==> config.mk <==
export PLATFORM = ihp-sg13g2
export DESIGN_NAME = zoom_controller
export DESIGN_NICKNAME = d
export VERILOG_FILES = /design/src/rtl/zoom_controller.sv
export SDC_FILE = /design/constraint.sdc
export NUM_CORES = 1
export LEC_CHECK = 0
export BUFFER_PORTS_ARGS = -buffer_cell sg13g2_buf_2
export CORE_MARGIN = 22
export CORE_UTILIZATION = 47
export DETAILED_ROUTE_END_ITERATION = 12
export PLACE_DENSITY_LB_ADDON = 0.05
export SLEW_MARGIN = 20
export SYNTH_ARGS = -nofsm -noshare
export SYNTH_HDL_FRONTEND = slang
export SYNTH_SLANG_ARGS = --single-unit
export TNS_END_PERCENT = 20
==> constraint.sdc <==
create_clock -name CLK -period 5.1 [get_ports CLK]
set_clock_uncertainty 0.15 [all_clocks]
set_input_delay 0.255 -clock CLK [delete_from_list [all_inputs] [get_ports CLK]]
set_output_delay 0.255 -clock CLK [all_outputs]
set_load 0.02 [all_outputs]
==> src/rtl/zoom_controller.sv <==
// zoom_controller: edge-detects zoom/refresh requests, tracks the signed zoom
// level, and runs one enable/done datapath transaction per frame under a
// watchdog. The displayed framebuffer flips only when a frame completes.
module zoom_controller #(
   parameter int IMG_W_IN    = 160,
   parameter int IMG_H_IN    = 120,
   parameter int MAX_LEVEL   = 2,
   parameter int TIMEOUT_CYC = 2000000
) (
   input  logic       CLK,
   input  logic       RESET,
   input  logic       ZOOM_IN,
   input  logic       ZOOM_OUT,
   input  logic       REFRESH,
   input  logic       METHOD_SEL,
   input  logic       PROC_DONE,
   output logic       PROC_ENABLE,
   output logic [1:0] ALGORITHM,
   output logic [9:0] IMG_WIDTH_OUT,
   output logic [8:0] IMG_HEIGHT_OUT,
   output logic [2:0] ZOOM_LEVEL,
   output logic       FB_SEL,
   output logic       BUSY,
   output logic       FRAME_READY,
   output logic       REJECT,
   output logic       TIMEOUT_ERR
);

   localparam int CW = $clog2(TIMEOUT_CYC + 1);
   localparam logic [CW-1:0]     CNT_LAST = CW'(TIMEOUT_CYC - 1);
   localparam logic signed [7:0] MAX_S    = 8'(MAX_LEVEL);

   localparam logic [1:0] S_IDLE    = 2'd0;
   localparam logic [1:0] S_RUN     = 2'd1;
   localparam logic [1:0] S_RELEASE = 2'd2;
   localparam logic [1:0] S_ABORT   = 2'd3;

   // Algorithm code for a target level: identity copy at level 0.
   function automatic logic [1:0] alg_of(input logic signed [7:0] t, input logic ms);
      if (t > 0)      return {1'b0, ms};
      else if (t < 0) return {1'b1, ms};
      else            return 2'b00;
   endfunction

   function automatic logic [7:0] mag_of(input logic signed [7:0] t);
      return t[7] ? 8'(-t) : 8'(t);
   endfunction

   // Output width/height: shift source size by the level, truncating.
   function automatic logic [9:0] width_of(input logic signed [7:0] t);
      logic [9:0] w;
      w = 10'(IMG_W_IN);
      return t[7] ? (w >> mag_of(t)) : (w << mag_of(t));
   endfunction

   function automatic logic [8:0] height_of(input logic signed [7:0] t);
      logic [8:0] h;
      h = 9'(IMG_H_IN);
      return t[7] ? (h >> mag_of(t)) : (h << mag_of(t));
   endfunction

   logic [1:0]    state_q, state_d;
   logic [CW-1:0] cnt_q, cnt_d;
   logic          prev_in_q, prev_in_d, prev_out_q, prev_out_d, prev_ref_q, prev_ref_d;
   logic [2:0]    tgt_q, tgt_d;
   logic [2:0]    lvl_q, lvl_d;
   logic          en_q, en_d, fb_q, fb_d, busy_q, busy_d;
   logic          ready_q, ready_d, rej_q, rej_d, to_err_q, to_err_d;
   logic [1:0]    alg_q, alg_d, c_alg_q, c_alg_d;
   logic [9:0]    w_q, w_d, c_w_q, c_w_d;
   logic [8:0]    h_q, h_d, c_h_q, c_h_d;

   logic              rise_in, rise_out, rise_ref, any_rise;
   logic [1:0]        n_rise;
   logic signed [7:0] lvl_ext, tgt_req;

   // Request decode, watchdog and frame sequencing.
   always_comb begin
      rise_in  = ZOOM_IN  & ~prev_in_q;
      rise_out = ZOOM_OUT & ~prev_out_q;
      rise_ref = REFRESH  & ~prev_ref_q;
      any_rise = rise_in | rise_out | rise_ref;
      n_rise   = {1'b0, rise_in} + {1'b0, rise_out} + {1'b0, rise_ref};
      lvl_ext  = {{5{lvl_q[2]}}, lvl_q};
      tgt_req  = lvl_ext + {7'd0, rise_in} - {7'd0, rise_out};

      state_d    = state_q;
      cnt_d      = cnt_q;
      prev_in_d  = ZOOM_IN;
      prev_out_d = ZOOM_OUT;
      prev_ref_d = REFRESH;
      tgt_d      = tgt_q;
      lvl_d      = lvl_q;
      en_d       = en_q;
      fb_d       = fb_q;
      busy_d     = busy_q;
      alg_d      = alg_q;
      w_d        = w_q;
      h_d        = h_q;
      c_alg_d    = c_alg_q;
      c_w_d      = c_w_q;
      c_h_d      = c_h_q;
      ready_d    = 1'b0;
      rej_d      = 1'b0;
      to_err_d   = 1'b0;

      case (state_q)
         S_IDLE: begin
            if (n_rise == 2'd1) begin
               if ((tgt_req > MAX_S) || (tgt_req < -MAX_S)) begin
                  rej_d = 1'b1;
               end else begin
                  tgt_d   = tgt_req[2:0];
                  alg_d   = alg_of(tgt_req, METHOD_SEL);
                  w_d     = width_of(tgt_req);
                  h_d     = height_of(tgt_req);
                  cnt_d   = '0;
                  en_d    = 1'b1;
                  busy_d  = 1'b1;
                  state_d = S_RUN;
               end
            end else if (n_rise > 2'd1) begin
               rej_d = 1'b1;
            end
         end
         S_RUN: begin
            rej_d = any_rise;
            // done takes priority over a watchdog expiry on the same cycle
            if (PROC_DONE) begin
               en_d    = 1'b0;
               state_d = S_RELEASE;
            end else if (cnt_q == CNT_LAST) begin
               en_d     = 1'b0;
               to_err_d = 1'b1;
               alg_d    = c_alg_q;
               w_d      = c_w_q;
               h_d      = c_h_q;
               state_d  = S_ABORT;
            end else begin
               cnt_d = cnt_q + 1'b1;
            end
         end
         S_RELEASE: begin
            rej_d = any_rise;
            if (!PROC_DONE) begin
               lvl_d   = tgt_q;
               fb_d    = ~fb_q;
               ready_d = 1'b1;
               c_alg_d = alg_q;
               c_w_d   = w_q;
               c_h_d   = h_q;
               busy_d  = 1'b0;
               state_d = S_IDLE;
            end
         end
         S_ABORT: begin
            rej_d = any_rise;
            if (!PROC_DONE) begin
               busy_d  = 1'b0;
               state_d = S_IDLE;
            end
         end
         default: begin
            state_d = S_IDLE;
            en_d    = 1'b0;
            busy_d  = 1'b0;
         end
      endcase
   end

   // State and registered outputs; reset clears everything at once.
   always_ff @(posedge CLK or posedge RESET) begin
      if (RESET) begin
         state_q    <= S_IDLE;
         cnt_q      <= '0;
         prev_in_q  <= 1'b0;
         prev_out_q <= 1'b0;
         prev_ref_q <= 1'b0;
         tgt_q      <= '0;
         lvl_q      <= '0;
         en_q       <= 1'b0;
         fb_q       <= 1'b0;
         busy_q     <= 1'b0;
         alg_q      <= 2'b00;
         w_q        <= 10'(IMG_W_IN);
         h_q        <= 9'(IMG_H_IN);
         c_alg_q    <= 2'b00;
         c_w_q      <= 10'(IMG_W_IN);
         c_h_q      <= 9'(IMG_H_IN);
         ready_q    <= 1'b0;
         rej_q      <= 1'b0;
         to_err_q   <= 1'b0;
      end else begin
         state_q    <= state_d;
         cnt_q      <= cnt_d;
         prev_in_q  <= prev_in_d;
         prev_out_q <= prev_out_d;
         prev_ref_q <= prev_ref_d;
         tgt_q      <= tgt_d;
         lvl_q      <= lvl_d;
         en_q       <= en_d;
         fb_q       <= fb_d;
         busy_q     <= busy_d;
         alg_q      <= alg_d;
         w_q        <= w_d;
         h_q        <= h_d;
         c_alg_q    <= c_alg_d;
         c_w_q      <= c_w_d;
         c_h_q      <= c_h_d;
         ready_q    <= ready_d;
         rej_q      <= rej_d;
         to_err_q   <= to_err_d;
      end
   end

   assign PROC_ENABLE    = en_q;
   assign ALGORITHM      = alg_q;
   assign IMG_WIDTH_OUT  = w_q;
   assign IMG_HEIGHT_OUT = h_q;
   assign ZOOM_LEVEL     = lvl_q;
   assign FB_SEL         = fb_q;
   assign BUSY           = busy_q;
   assign FRAME_READY    = ready_q;
   assign REJECT         = rej_q;
   assign TIMEOUT_ERR    = to_err_q;

endmodule

== After elaboration in Yosys (flattened, before gate mapping) ==
Cells that the tools add are included.

* $add $sub $neg: 6
* Multipliers: 0
* Div/mod/pow operators: 0
* Magnitude comparators: 5
* Equal/unequal tests: 12
* Shift operators: 4
* Multiplexer cells: 47
* Bitwise operators: 11
* Reduce and logical (&&, ||, !) cells: 13

{| class="wikitable"
|+ Operator list
! operator !! number
|-
| 21-bit 2-to-1 mux || 4
|-
| 10-bit 2-to-1 mux || 5
|-
| 9-bit 2-to-1 mux || 5
|-
| 21-bit case mux with 2 select lines || 1
|-
| 2-bit 2-to-1 mux || 11
|-
| 21-bit by 1-bit adder with 21-bit output (second input constant) || 1
|-
| 21-bit == test (second input constant) || 1
|-
| 10-bit case mux with 2 select lines || 1
|-
| 9-bit case mux with 2 select lines || 1
|-
| 1-bit 2-to-1 mux || 13
|-
| 2-bit != test (second input constant) || 6
|-
| 4-bit AND reduction || 3
|-
| 5-bit AND reduction || 2
|-
| 8-bit by 8-bit left shift with 10-bit output (first input constant) || 1
|-
| 8-bit by 8-bit right shift with 10-bit output (first input constant) || 1
|-
| 7-bit by 8-bit left shift with 9-bit output (first input constant) || 1
|-
| 7-bit by 8-bit right shift with 9-bit output (first input constant) || 1
|-
| 8-bit 2-to-1 mux || 1
|-
| 5-bit negation with 8-bit output || 1
|-
| 1-bit NOT || 6
|-
| 1-bit case mux with 2 select lines || 3
|-
| 2-bit case mux with 3 select lines || 1
|-
| 5-bit by 1-bit > comparator with 1-bit output (second input constant) || 1
|-
| 5-bit by 3-bit > comparator with 1-bit output (second input constant) || 1
|-
| 20 further kinds || 26
|}

* Bits in registers: 80
* Latch bits: 0
* Memory bits (writable): 0
* Bits in read-only memories: 0
* Input port bits: 7
* Output and inout port bits: 30
* Word-level logic and storage cells: 117
* Memories kept: 0

== Depth between registers and ports, before layout ==
* Depth in word-level cells: 11
* Mapped depth: 11
* Depth with buffers taken out: 6

== Worst setup path before layout ==
No wires, ideal clock.

* Path type: in2reg
* Start: in ZOOM_OUT
* End: reg tgt_q[0]
* Setup time: 0.122 ns
* Data arrival time: 1.229 ns
* Required time: 4.828 ns
* Setup slack: 3.598 ns
* Cell stages on the path: 10
* Path buffers: 4
* Cell sequence: nor2b_2 -> buf_4 -> o21ai_1 -> a22oi_1 -> buf_4 -> or2_1 -> buf_4 -> and2_1 -> buf_8 -> mux2_1

* Cells in the longest elaborated chain, start to end: 6
* Elaborated cells on any way between the ends: 10
* Those cells by class: 3 x add/sub; 2 x order compare; 1 x eq/ne; 2 x bitwise; 2 x reduce/logical

{| class="wikitable"
|+ RTL lines
! what !! RTL line !! source
|-
| start: declaration || 13 || <nowiki>input logic ZOOM_OUT,</nowiki>
|-
| 1-bit bitwise AND (*) || 80 || <nowiki>rise_out = ZOOM_OUT & ~prev_out_q;</nowiki>
|-
| 4-bit by 2-bit subtractor with 5-bit output || 85 || <nowiki>tgt_req = lvl_ext + {7'd0, rise_in} - {7'd0, rise_out};</nowiki>
|-
| 5-bit by 3-bit > comparator with 1-bit output / 5-bit by 2-bit < comparator with 1-bit output (equally long branches) || 110 || <nowiki>if ((tgt_req > MAX_S) || (tgt_req < -MAX_S)) begin</nowiki>
|-
| 1-bit logical OR || 110 ||
|-
| 1-bit NOT (no line) || n/a ||
|-
| 3-bit AND reduction (no line) || n/a ||
|-
| end signal: assignment || 199 || <nowiki>tgt_q <= tgt_d;</nowiki>
|-
| end: declaration || 65 || <nowiki>logic [2:0] tgt_q, tgt_d;</nowiki>
|}

Every way passes the cells marked *; elsewhere a longest branch is shown, timed or not.
A chain may end at the register's enable or synchronous reset.

== Final worst setup path ==
* Start: in ZOOM_OUT
* End: reg h_q[0] (netlist: IMG_HEIGHT_OUT[0])

* Cells in the longest elaborated chain, start to end: 9
* Elaborated cells on any way between the ends: 19
* Those cells by class: 4 x add/sub; 2 x order compare; 3 x eq/ne; 2 x shift; 5 x mux; 1 x bitwise; 2 x reduce/logical

{| class="wikitable"
|+ RTL lines
! what !! RTL line !! source
|-
| 1-bit bitwise AND (*) || 80 ||
|-
| 4-bit by 2-bit subtractor with 5-bit output || 85 ||
|-
| 5-bit negation with 8-bit output || 46 || <nowiki>return t[7] ? 8'(-t) : 8'(t);</nowiki>
|-
| 8-bit 2-to-1 mux || 46 ||
|-
| 7-bit by 8-bit left shift with 9-bit output / 7-bit by 8-bit right shift with 9-bit output (equally long branches) || 59 || <nowiki>return t[7] ? (h >> mag_of(t)) : (h << mag_of(t));</nowiki>
|-
| 9-bit 2-to-1 mux || 59 ||
|-
| 9-bit 2-to-1 mux || 110 ||
|-
| 9-bit 2-to-1 mux || 109 || <nowiki>if (n_rise == 2'd1) begin</nowiki>
|-
| 9-bit case mux with 2 select lines || 107 || <nowiki>case (state_q)</nowiki>
|-
| end signal: assignment || 186 || <nowiki>h_q <= 9'(IMG_H_IN);</nowiki>
|-
| end: declaration || 71 || <nowiki>logic [8:0] h_q, h_d, c_h_q, c_h_d;</nowiki>
|}

Every way passes the cells marked *; elsewhere a longest branch is shown, timed or not. The select of a mux whose other input is x is not followed.

==> summary.md <==
| Metric | Value |
|---|---|
| Die Y-Extent | ~180 um |
| IO Pins | 37 |
| Initial antenna violation count | 0 |
| Hold Path Origin | METHOD_SEL |
| Crit path from | ZOOM_OUT |
| Detailed placer's ending HPWL | 10,900 um |
| Failing checks | fanout limit |
| Vias in the first global route | 3,610 |
| RSZ-0062 raised after global routing | no |
| Gr usage total | around 6.5% |
| Worst-path fanout max | 8 |
| Hold EP | ALGORITHM[0]$_DFFE_PP0P_ |
| Clk buf depth | 2 |
| Post-synthesis sequential area ratio | 48.1% |
| Main synth FF type | dfrbpq_1 |
| Clk Latency, worst-skew pair | between 0.3 and 0.4 ns |
| Mapped Area | 8150 sq um |
| FMAX | 398 MHz |
| Crit Path Class | in2reg |
| Netlist cell types | 35 |
| Pre-antenna DRT Iters | 6 |
| Site row count | 34 |
| Synthesis-to-finish area growth | 6.88% |
| R2R cell count | 9 |
| Leakage | around 0.55 uW |
| Share of cells above drive strength 1 | 13.8% |
| DP Worst Slack | between 2 and 3 ns |
| Final Hold Vio Count | 0 |
| Detail Route Antenna Nets | 0 |
| Max-slew headroom | 75.0% |
| CP startpoint kind | primary input |
| Tmin final | 2.51 ns |
| Average size of a mapped cell | roughly 18 sq um |
| Pin count of the biggest net entering global routing | 17 |
| N_diodes | 0 |
| Max rail drop VDD | 6.65 mV |
| Worst flop-to-flop path endpoint | IMG_HEIGHT_OUT[0]$_DFFE_PP0P_ |
| Pwr dens | 262 nW/um^2 |
| Wire per inst | roughly 28 um |
| Iter 0 DRT Violations | 227 |
| Port bufs | 36 |
| Fin Setup TNS | 0 ns |
| Clock sinks | 80 |
| RR Startpoint | ZOOM_LEVEL[1]$_DFFE_PP0P_ |
| Grt ovf | 0 |
| Cts bufs inserted | 17 |
| Power, Total | ~2300 uW |
| Setup bufs post-CTS | 0 |
| Num tapcells | 0 |
| Max-fanout violation count | 1 |
| Yosys warns | 1 |
| First-pass GRT wire length | 23,300 um |
| Post-synth net total | 466 |
| RePlAce Congestion | 0.506 |
| MaxCap Viol Count | 0 |
| CTS tree | built |
| PostCTS Resize Cnt | 0 |
| Die X | ~180 um |
| Area of the die | between 30,000 and 40,000 sq um |
| Root Buffer | buf_4 |
| CP Capture Type | flip-flop |
| Reg2reg setup slack | about 2.8 ns |
| Syn Inst Count | approximately 460 |
| CP required | 5.16 ns |
| Setup ws final | 2.59 ns |
| Finished Core Util | 51.6% |
| Worst slew pin tran | 0.626 ns |
| WHS Path Cells | 5 |
| Worst-path clk slew | 0.03 ns |
| DRC Markers | 0 |
| Fin. max-slew vios | 0 |
| Core Region | 16,900 sq um |
| Worst hold path type | in2reg |
| Endpoints failing setup | 0 |
| Final critical-path share of the clock period | 49.3% |
| H-tree depth | 4 |
| DR vias/cell | 6.79 |
| Register bit total from synthesis | 80 |
| Crit path arrival time | 2.57 ns |
| Status | finished with violations |
| Routed vias | around 3,500 |
| Initial Util | 48.2% |
| Post-Route WL | roughly 14,000 um |
| Fin nets | 531 |
[routing by layer]
layer / GRT usage, % / wire, um
Metal2: 17.0 / 7910
Metal3: 9.96 / 6170
Metal4: 0.0148 / 322
Metal5: 0 / 0
[area by class of cell]
class	instances	area, sq um
multi-input cells	310	3520
fillers	975	8190
inverters	28	154
clock buffers	17	392
repair buffers	87	733
flip-flops and latches	80	3920
[registers in the layout, summed over array words and instances, names as in the netlist, 2 cells and up]
| signal | cells |
|---|---|
| c_h_q | 9 |
| cnt_q | 21 |
| c_alg_q | 2 |
| c_w_q | 10 |
| ZOOM_LEVEL | 3 |
| IMG_HEIGHT_OUT | 9 |
| state_q | 2 |
| IMG_WIDTH_OUT | 10 |
| tgt_q | 3 |
| ALGORITHM | 2 |
[kinds of logic after synthesis]
family | count (synthesis) | share of synthesized area, %
AND/OR/NAND/NOR | 140 | 16.8
AO/OA/AOI/OAI | 112 | 13.8
flip-flops | 80 | 48.1
buffers and inverters | 69 | 8.81
multiplexers | 49 | 10.9
XOR/XNOR | 9 | 1.60
[through the flow]
stage | std cells | hold WS, ns | area, sq um
finish | 522 | 0.123 | 8710
global route | 522 | 0.116 | 8710
CTS | 522 | 0.105 | 8710
detailed placement | 501 | 0.122 | 8260
global placement | 501 | 0.117 | 8260
floorplan | 459 | 0.112 | 8150
[report_power, final]
group	switching (uW)	internal, uW
registers	77.3	1110
logic	412	285
clock network	161	236
total	650	1630
[worst max-delay path, cell delays in order]
cell	delay [ns]
dlygate4sd3_1	0.34
buf_2	0.08
nor2b_2	0.20
o21ai_1	0.14
a22oi_1	0.31
nor2_2	0.20
nor3_2	0.30
buf_1	0.28
buf_1	0.26
mux2_1	0.21
[worst max-delay path by stage]
stage	to	slack (ns)
floorplan	ALGORITHM[0]$_DFFE_PP0P_	3.10
detailed placement	IMG_HEIGHT_OUT[0]$_DFFE_PP0P_	2.60
global route	IMG_HEIGHT_OUT[2]$_DFFE_PP0P_	2.42
finish	IMG_HEIGHT_OUT[0]$_DFFE_PP0P_	2.59
CTS	IMG_HEIGHT_OUT[0]$_DFFE_PP0P_	2.58
global placement	IMG_HEIGHT_OUT[0]$_DFFE_PP0P_	2.73
[Yosys cell counts, types with 3 or more instances]
| master | instances | share of area, % |
|---|---|---|
| and3_1 | 5 | 0.78 |
| a22oi_1 | 5 | 0.67 |
| buf_4 | 9 | 1.6 |
| o21ai_1 | 57 | 6.3 |
| a221oi_1 | 4 | 0.71 |
| and4_1 | 5 | 0.89 |
| or3_1 | 13 | 2.0 |
| a21oi_2 | 10 | 1.8 |
| nor4_1 | 6 | 0.80 |
| buf_8 | 9 | 2.6 |
| mux2_1 | 49 | 11 |
| nand2_1 | 27 | 2.4 |
| or2_1 | 5 | 0.56 |
| buf_2 | 9 | 1.0 |
| nand3_1 | 13 | 1.4 |
| xnor2_1 | 8 | 1.4 |
| a21oi_1 | 29 | 3.2 |
| buf_1 | 13 | 1.2 |
| inv_1 | 27 | 1.8 |
| nand2b_1 | 3 | 0.33 |
| nor2_1 | 17 | 1.5 |
| a21o_1 | 7 | 1.1 |
| dfrbpq_1 | 80 | 48 |
| nand4_1 | 11 | 1.5 |
| and2_1 | 11 | 1.2 |
| nor3_1 | 13 | 1.4 |
[cells in the final DEF (no fill, tap or decap), types with 8 or more instances in the layout]
cell type,instances
buf_8,16
nand3_1,13
or3_1,13
nor3_1,13
nor2_1,17
buf_1,47
a21oi_1,29
and2_1,11
xnor2_1,8
a21oi_2,10
nand4_1,11
inv_1,27
nand2_1,27
buf_2,36
dfrbpq_1,80
mux2_1,49
o21ai_1,57
[timing repair]
action | CTS | global route
endpoints found under the setup margin | 0 | 0
hold endpoints to repair | 4 | 0
hold buffers | 4 | 0
Note: power is estimated with default switching activity, not from simulation.
